[src/rtl/hazard_pkg.sv]
// Shared types for the pipeline hazard controller.
// State encoding and forwarding select codes.
package hazard_pkg;

    typedef enum logic [1:0] {
        RUN   = 2'd0,
        DRAIN = 2'd1,
        HALT  = 2'd2
    } state_t;

    localparam logic [1:0] FWD_RF    = 2'd0;
    localparam logic [1:0] FWD_MEMWB = 2'd1;
    localparam logic [1:0] FWD_EXMEM = 2'd2;

    // A load in EX has no data yet, so only MEM/WB may serve it.
    function automatic logic [1:0] fwd_pick(
        input logic live,
        input logic dep_ex,
        input logic ex_ld,
        input logic dep_mem
    );
        logic [1:0] sel;
        sel = FWD_RF;
        if (live && dep_ex && !ex_ld) begin
            sel = FWD_EXMEM;
        end else if (live && dep_mem) begin
            sel = FWD_MEMWB;
        end
        return sel;
    endfunction

endpackage

[src/rtl/sat_counter.sv]
// Saturating event counter.
// Holds at all-ones once reached.
module sat_counter #(
    parameter int W = 32
) (
    input  logic         clk,
    input  logic         rst_n,
    input  logic         inc,
    output logic [W-1:0] count
);

    // Count events, sticking at the maximum value.
    always_ff @(posedge clk or negedge rst_n) begin
        if (!rst_n) begin
            count <= '0;
        end else if (inc && (count != '1)) begin
            count <= count + W'(1);
        end
    end

endmodule

[src/rtl/hazard_ctrl.sv]
// Hazard controller: load-use stall, branch flush,
// EX forwarding selects and syscall halt/drain.
module hazard_ctrl
    import hazard_pkg::*;
#(
    parameter int CNT_W = 32
) (
    input  logic             clk,
    input  logic             rst_n,
    input  logic             id_valid,
    input  logic             id_r1_used,
    input  logic             id_r2_used,
    input  logic [4:0]       id_rs,
    input  logic [4:0]       id_rt,
    input  logic             ex_valid,
    input  logic             ex_reg_write,
    input  logic             ex_mem_read,
    input  logic [4:0]       ex_rd,
    input  logic             mem_valid,
    input  logic             mem_reg_write,
    input  logic [4:0]       mem_rd,
    input  logic             ex_branch_taken,
    input  logic             ex_halt,
    input  logic             go,
    output logic             pc_stall,
    output logic             if_id_stall,
    output logic             id_ex_bubble,
    output logic             if_id_flush,
    output logic             id_ex_flush,
    output logic [1:0]       fwd_a_sel,
    output logic [1:0]       fwd_b_sel,
    output logic             halted,
    output logic [CNT_W-1:0] stall_cnt,
    output logic [CNT_W-1:0] flush_cnt
);

    state_t state, state_nx;
    logic   drain_cnt, drain_nx;
    logic   inc_stall, inc_flush, fwd_ok;

    logic live_rs, live_rt;
    logic dex_rs, dex_rt, dmem_rs, dmem_rt;
    logic load_use;

    assign live_rs = id_valid & id_r1_used;
    assign live_rt = id_valid & id_r2_used;

    assign dex_rs  = ex_valid & ex_reg_write
                   & (ex_rd == id_rs) & (id_rs != 5'd0);
    assign dex_rt  = ex_valid & ex_reg_write
                   & (ex_rd == id_rt) & (id_rt != 5'd0);
    assign dmem_rs = mem_valid & mem_reg_write
                   & (mem_rd == id_rs) & (id_rs != 5'd0);
    assign dmem_rt = mem_valid & mem_reg_write
                   & (mem_rd == id_rt) & (id_rt != 5'd0);

    assign load_use = ex_mem_read
                    & ((live_rs & dex_rs) | (live_rt & dex_rt));

    // State and drain-cycle registers.
    always_ff @(posedge clk or negedge rst_n) begin
        if (!rst_n) begin
            state     <= RUN;
            drain_cnt <= 1'b0;
        end else begin
            state     <= state_nx;
            drain_cnt <= drain_nx;
        end
    end

    // Next state and Mealy controls; halt > branch > load-use.
    always_comb begin
        state_nx     = state;
        drain_nx     = 1'b0;
        pc_stall     = 1'b0;
        if_id_stall  = 1'b0;
        id_ex_bubble = 1'b0;
        if_id_flush  = 1'b0;
        id_ex_flush  = 1'b0;
        halted       = 1'b0;
        inc_stall    = 1'b0;
        inc_flush    = 1'b0;
        fwd_ok       = 1'b0;
        case (state)
            RUN: begin
                if (ex_halt) begin
                    state_nx    = DRAIN;
                    pc_stall    = 1'b1;
                    if_id_flush = 1'b1;
                    id_ex_flush = 1'b1;
                end else if (ex_branch_taken) begin
                    if_id_flush = 1'b1;
                    id_ex_flush = 1'b1;
                    inc_flush   = 1'b1;
                end else if (load_use) begin
                    pc_stall     = 1'b1;
                    if_id_stall  = 1'b1;
                    id_ex_bubble = 1'b1;
                    inc_stall    = 1'b1;
                end else begin
                    fwd_ok = 1'b1;
                end
            end
            DRAIN: begin
                pc_stall    = 1'b1;
                if_id_flush = 1'b1;
                id_ex_flush = 1'b1;
                drain_nx    = ~drain_cnt;
                if (drain_cnt) begin
                    state_nx = HALT;
                end
            end
            HALT: begin
                pc_stall     = 1'b1;
                if_id_stall  = 1'b1;
                id_ex_bubble = 1'b1;
                halted       = 1'b1;
                if (go) begin
                    state_nx = RUN;
                end
            end
            default: begin
                state_nx = RUN;
            end
        endcase
        if (!rst_n) begin
            pc_stall     = 1'b0;
            if_id_stall  = 1'b0;
            id_ex_bubble = 1'b0;
            if_id_flush  = 1'b0;
            id_ex_flush  = 1'b0;
            halted       = 1'b0;
            inc_stall    = 1'b0;
            inc_flush    = 1'b0;
            fwd_ok       = 1'b0;
        end
    end

    // Forwarding selects, aligned with the consumer's EX cycle.
    always_ff @(posedge clk or negedge rst_n) begin
        if (!rst_n) begin
            fwd_a_sel <= FWD_RF;
            fwd_b_sel <= FWD_RF;
        end else if (fwd_ok) begin
            fwd_a_sel <= fwd_pick(live_rs, dex_rs,
                                  ex_mem_read, dmem_rs);
            fwd_b_sel <= fwd_pick(live_rt, dex_rt,
                                  ex_mem_read, dmem_rt);
        end else begin
            fwd_a_sel <= FWD_RF;
            fwd_b_sel <= FWD_RF;
        end
    end

    sat_counter #(.W(CNT_W)) u_stall_cnt (
        .clk   (clk),
        .rst_n (rst_n),
        .inc   (inc_stall),
        .count (stall_cnt)
    );

    sat_counter #(.W(CNT_W)) u_flush_cnt (
        .clk   (clk),
        .rst_n (rst_n),
        .inc   (inc_flush),
        .count (flush_cnt)
    );

endmodule

[config.mk]
export PLATFORM = asap7
export DESIGN_NAME = hazard_ctrl
export DESIGN_NICKNAME = d
export VERILOG_FILES = /design/src/rtl/hazard_pkg.sv /design/src/rtl/sat_counter.sv /design/src/rtl/hazard_ctrl.sv
export SDC_FILE = /design/constraint.sdc
export NUM_CORES = 1
export LEC_CHECK = 0
export BUFFER_PORTS_ARGS = -buffer_cell BUFx2_ASAP7_75t_R
export CORE_MARGIN = 1.2
export CORE_UTILIZATION = 59
export CORNER = WC
export DETAILED_ROUTE_END_ITERATION = 8
export PLACE_DENSITY_LB_ADDON = 0.12
export SLEW_MARGIN = 20
export SYNTH_ARGS = -nofsm -noshare
export SYNTH_HDL_FRONTEND = slang
export SYNTH_SLANG_ARGS = --single-unit
export TNS_END_PERCENT = 10
[constraint.sdc]
# times in ps, capacitances in fF
create_clock -name clk -period 1530 [get_ports clk]
set_clock_uncertainty 10 [all_clocks]
set_input_delay 153 -clock clk [delete_from_list [all_inputs] [get_ports clk]]
set_output_delay 153 -clock clk [all_outputs]
set_load 0.5 [all_outputs]
### Word-level counts from Yosys, hierarchy flattened

Cells that the tools add are included.
W data, S select, Z words.

* muxes and demuxes: 35
* eq/ne operators: 11
* add/sub/neg operators: 2
* shift operators: 0
* reductions and logical operators: 14
* bitwise operators: 17
* $mul: 0
* divide/modulo/power cells: 0
* $lt $le $gt $ge: 0

Operators by type and width (count)
* $add A32 B1 Y32 const B: 2
* $ne A32 B32 Y1 const B: 2
* $mux W1: 24
* $eq A5 B5 Y1: 4
* $and A1 B1 Y1: 15
* $mux W2: 7
* $reduce_bool A5 Y1: 2
* $logic_and A1 B1 Y1: 8
* $ne A2 B2 Y1 const B: 3
* $pmux W1 S2: 3
* $pmux W2 S3: 1
* $reduce_and A3 Y1: 1
* $eq A2 B1 Y1 const B: 1
* $eq A2 B2 Y1 const B: 1
* $logic_not A2 Y1: 1
* $reduce_or A2 Y1: 1
* $logic_not A1 Y1: 1
* $not A1 Y1: 1
* $or A1 B1 Y1: 1

* output and inout bits: 74
* input bits: 33
* latch bits: 0
* word-level logic and storage cells: 85
* memory bits (writable): 0
* memories kept: 0
* bits in read-only memories: 0
* register bits after elaboration: 71

### Logic depth before layout (Yosys ltp)

* depth in word-level cells: 12
* mapped depth: 8
* depth with buffers taken out: 6

### By module

A second synthesis with hierarchy kept.

* cells, all modules: 433
* area total of the unflattened synthesis: 62.534 µm²

By module, submodules not included
* sat_counter: times used 2, sequential area each 12.131 µm², area an instance 25.865 µm², cells an instance 177
* hazard_ctrl: times used 1, sequential area each 2.654 µm², area an instance 10.804 µm², cells an instance 79

### Least setup slack after synthesis

Ideal clock, no wire load.

* kind: in2out
* from: input port id_rt[3]
* to: output port if_id_stall
* stages: 6
* setup slack: 926.6 ps
* data required time: 1367.0 ps
* path buffers: 1
* data arrival time: 440.4 ps
* path through: XNOR2x2 -> AND4x1 -> AND5x1 -> OA21x2 -> OR2x2 -> BUFx2

* word-level cells in the longest chain between the ends: 11
* elaborated cells on any way between the ends: 12
* those cells by class: eq/ne: 1; mux: 5; bitwise: 5; reduce/logical: 1

Ends and longest elaborated chain
* start: declaration: line hazard_ctrl.sv:14 `input logic [4:0] id_rt,`
* $eq A5 B5 Y1: line hazard_ctrl.sv:51 `& (ex_rd == id_rt) & (id_rt != 5'd0);`
* $and A1 B1 Y1: line hazard_ctrl.sv:51
* $and A1 B1 Y1 *: line hazard_ctrl.sv:51
* $and A1 B1 Y1 *: line hazard_ctrl.sv:58 `& ((live_rs & dex_rs) | (live_rt & dex_rt));`
* $or A1 B1 Y1 *: line hazard_ctrl.sv:58
* $and A1 B1 Y1 *: line hazard_ctrl.sv:58
* $mux W1 * (3 in a row)
* $pmux W1 S2 *
* $mux W1 *
* end: declaration: line hazard_ctrl.sv:26 `output logic if_id_stall,`

Mark *: on every way between the ends. The rest lies on a longest branch, timed or not.

### Final worst setup path

* from: register u_stall_cnt.count[1]
* to: register u_stall_cnt.count[24]

* word-level cells in the longest chain between the ends: 2
* elaborated cells on any way between the ends: 3
* those cells by class: add/sub: 1; eq/ne: 1; reduce/logical: 1

Ends and longest elaborated chain
* start: declaration: line sat_counter.sv:9 `output logic [W-1:0] count`
* start signal: assignment: line sat_counter.sv:17 `count <= count + W'(1);`
* parallel branches: the longest is 2 deep, another holds $add A32 B1 Y32

Several ways; the timed one is not identified.
A chain may end at the register's enable or synchronous reset.

==> impl_metrics.py <==
metrics = {
    "sta": {
        "timing.final.ws_setup_ps": 819,
        "setup-tns-final_ps": 0,
        "slew_headroom": 0.239,
        "setup_repair_after_global_routing_missed_its_margin": "false",
        "period_share": 0.464,
        "slew_viol_final": 0,
        "max_slew.worst_pin.slew_ps": 243,
        "finalHoldViolCount": 0,
        "fmaxAchievable_ghz": 1.41,
        "minimum_period_implied_by_the_final_worst_setup_slack_ps": 711,
        "setup_viol": 0,
    },
    "floorplan": {
        "fp-row-count": 36,
        "core_area_um2": 96.6,
        "floorplan.die.height_um": 12.4,
        "die_x_um": 12.4,
        "design.die.area_um2": 154,
        "start_util": 0.612,
        "io_pins": 107,
    },
    "placed_design": {
        "gp_congestion": 0.569,
        "post-place-ws_ps": 836,
        "dpl_hpwl_um": 877,
        "io_port_bufs": 106,
    },
    "clock_tree": {
        "path_clk_slew_ps": 58,
        "tritoncts": "done",
        "h-tree-depth": 3,
        "cts.hold.buffers_added": 0,
        "cts_root_buf": "BUFx2",
        "worst_skew_pair_latency_ps": 97,
        "cts_buffer_depth": 2,
        "cts.repair_timing.setup_buffer_count": 0,
        "cts_buffers": 9,
        "sinks_on_the_clock_net": 71,
        "post_cts_resized": 0,
    },
    "setup_path": {
        "worst_r2r_path_depth": 6,
        "critical_path.cell_chain": "OR4x1 > OR4x1 > OR3x1 > NOR3x1 > NOR3x1 > XNOR2x2",
        "worst_r2r_endpoint": "u_stall_cnt.count[24]$_DFFE_PN0P_",
        "critical_path.max_fanout": 22,
        "critical_path_data_required_time_ps": 1587,
        "timing.critical_path.slowest_stage_cell": "DFFASRHQNx1",
        "timing_worst_setup_path_type": "reg2reg",
        "critical_path_arrival_ps": 767,
        "r2r_setup_slack_ps": 819,
        "critPathMaxStageDelay_ps": 128,
        "worstSetupStartpointType": "register",
        "worst_r2r_startpoint": "u_stall_cnt.count[1]$_DFFE_PN0P_",
        "endpoint_kind": "register",
    },
    "logic_synthesis": {
        "netlist-cell-type-count": 24,
        "ys_seq_elements": 71,
        "yosys-top-cells-count": "INVx1 (76), DFFASRHQNx1 (71), XNOR2x2 (70)",
        "synth.most_common_cell": "INVx1",
        "area_share_of_the_largest_cell_type_after_synthesis": 0.455,
        "netlist.top_cell.by_area": "DFFASRHQNx1",
        "ys_warn_count": 1,
        "combined_area_of_all_synthesized_cells_um2": 59.1,
        "synth_flop_cell": "DFFASRHQNx1",
        "syn-instance-count": 401,
        "synthesis.area_per_instance_um2": 0.147,
        "top_cells_by_area_synth": "DFFASRHQNx1 (46%), XNOR2x2 (19%), OR3x1 (7.4%)",
        "ys_async_sr_fraction": 1.00,
        "synth_sequential_area_ratio": 0.455,
    },
    "drt": {
        "postRouteAntennaNets": 0,
        "detail_route.drc_violations": 0,
        "m3_length_um": 497,
        "vias": 4237,
        "wl_per_cell_um": 1.70,
        "initialDrtViolationCount": 132,
        "detailroute.wirelength.m4_um": 164,
        "detail_route.wirelength_um": 1120,
        "post_drt_via_cell_ratio": 6.46,
        "routedLengthm2_um": 409,
        "firstDrtPassIters": 3,
    },
    "power": {
        "ir_worst_vdd_mv": 0.569,
        "static-leakage-power_nw": 758,
        "cellPowerDensity_nw_per_um2": 1060,
    },
    "run": {
        "drv.max_cap_violation_count": 0,
    },
    "grt": {
        "globalRouteOverflowTotal": 0,
        "global_route.usage.total": 0.0908,
        "global_route_wire_length_before_repair_um": 1840,
        "first_global_vias": 3924,
        "maximum_number_of_pins_on_one_net_before_global_route_repair": 48,
    },
    "run_status": {
        "run_status": "completed",
    },
    "final_layout": {
        "filler_cells_inserted": 518,
        "areaGrowthSynthToFinish_pct": 23.0,
        "finish.net_count": 612,
        "share_of_cells_above_drive_strength_1": 0.365,
        "antenna_cells": 0,
    },
    "min_path": {
        "hold_path.class": "in2async",
    },
}
[state kept, by name, summed over array words and instances, names as in the netlist]
name	cells
state	2
fwd_a_sel	2
drain_cnt	1
u_stall_cnt.count	32
fwd_b_sel	2
u_flush_cnt.count	32
[metal layers]
layer / GRT usage / vias up / share of wire
M3: 0.167 / 313 / 0.44
M6: 0 / 0 / 0
M1: - / 1602 / -
M7: 0 / - / 0
M4: 0.0495 / 50 / 0.15
M5: 0.0273 / 0 / 0.041
M2: 0.207 / 2272 / 0.37
[stage by stage]
stage	instances	cell area [um2]	utilization	total power, mW	hold WS (ps)
floorplan	471	62.2	-	0.0488	71.9
global placement	638	71.2	0.737	0.0545	75.5
detailed placement	640	71.4	0.739	0.0547	76.1
CTS	656	72.7	0.753	0.0775	72.6
global route	656	72.7	0.753	0.0803	65.0
finish	656	72.7	0.753	0.0773	68.9
[cell type report]
type,instances,area [um2],area share
clock buffers,11,0.904,0.0124
flip-flops and latches,71,26.9,0.370
multi-input cells,241,27.9,0.384
repair buffers,109,8.05,0.111
clock inverters,5,0.394,0.00541
tie cells,71,3.11,0.0427
inverters,76,3.32,0.0457
well taps,72,2.10,0.0289
[worst max path at each step]
stage / from / slack (ps) / endpoint
2_1_floorplan: id_rt[3] / 927 / if_id_stall
3_3_place_gp: u_stall_cnt.count[1]$_DFFE_PN0P_ / 841 / u_stall_cnt.count[24]$_DFFE_PN0P_
3_5_place_dp: rst_n / 836 / u_flush_cnt.count[29]$_DFFE_PN0P_
4_1_cts: u_stall_cnt.count[1]$_DFFE_PN0P_ / 823 / u_stall_cnt.count[24]$_DFFE_PN0P_
5_1_grt: u_stall_cnt.count[1]$_DFFE_PN0P_ / 795 / u_stall_cnt.count[24]$_DFFE_PN0P_
6_report: u_stall_cnt.count[1]$_DFFE_PN0P_ / 819 / u_stall_cnt.count[24]$_DFFE_PN0P_
[report_power, final]
group / switching [mW] / leakage, nW / internal, mW / total [mW]
clock network: 0.0154 / 18.7 / 0.00810 / 0.0235
registers: 0.00315 / 162 / 0.0331 / 0.0364
logic: 0.00767 / 578 / 0.00913 / 0.0174
[worst max-delay path: cells and delay by family, from the launching register on]
family        cells  cell delay, ps
flops             1             128
xor+xnor          1              57
simple gates      5             480
[kinds of logic after synthesis]
family | after synthesis | share of synthesized area
simple gates | 149 | 0.241
buf+inv | 88 | 0.0713
xor+xnor | 71 | 0.193
flops | 71 | 0.455
compound gates | 21 | 0.0390
other cells | 1 | 0.000740
[placed cells by master (no fill, tap or decap)]
master and count:
OR2x2 5, INVx3 4, INVx1 76, OA21x2 4
NOR2x1 13, AOI21x1 1, AO21x1 5, OR4x1 27
INVx5 1, AND5x1 5, AND4x1 6, XNOR2x2 70
AND2x2 8, BUFx6f 1, BUFx2 116, NOR3x1 4
OAI21x1 9, TIEHIx1 71, NAND2x1 6, DFFASRHQNx1 71
BUFx3 2, OA211x2 1, XNOR2x1 1, AOI211x1 1
OR3x1 50, OR5x1 9, AND3x1 16, BUFx8 1
Note: power is estimated with default switching activity, not from simulation.
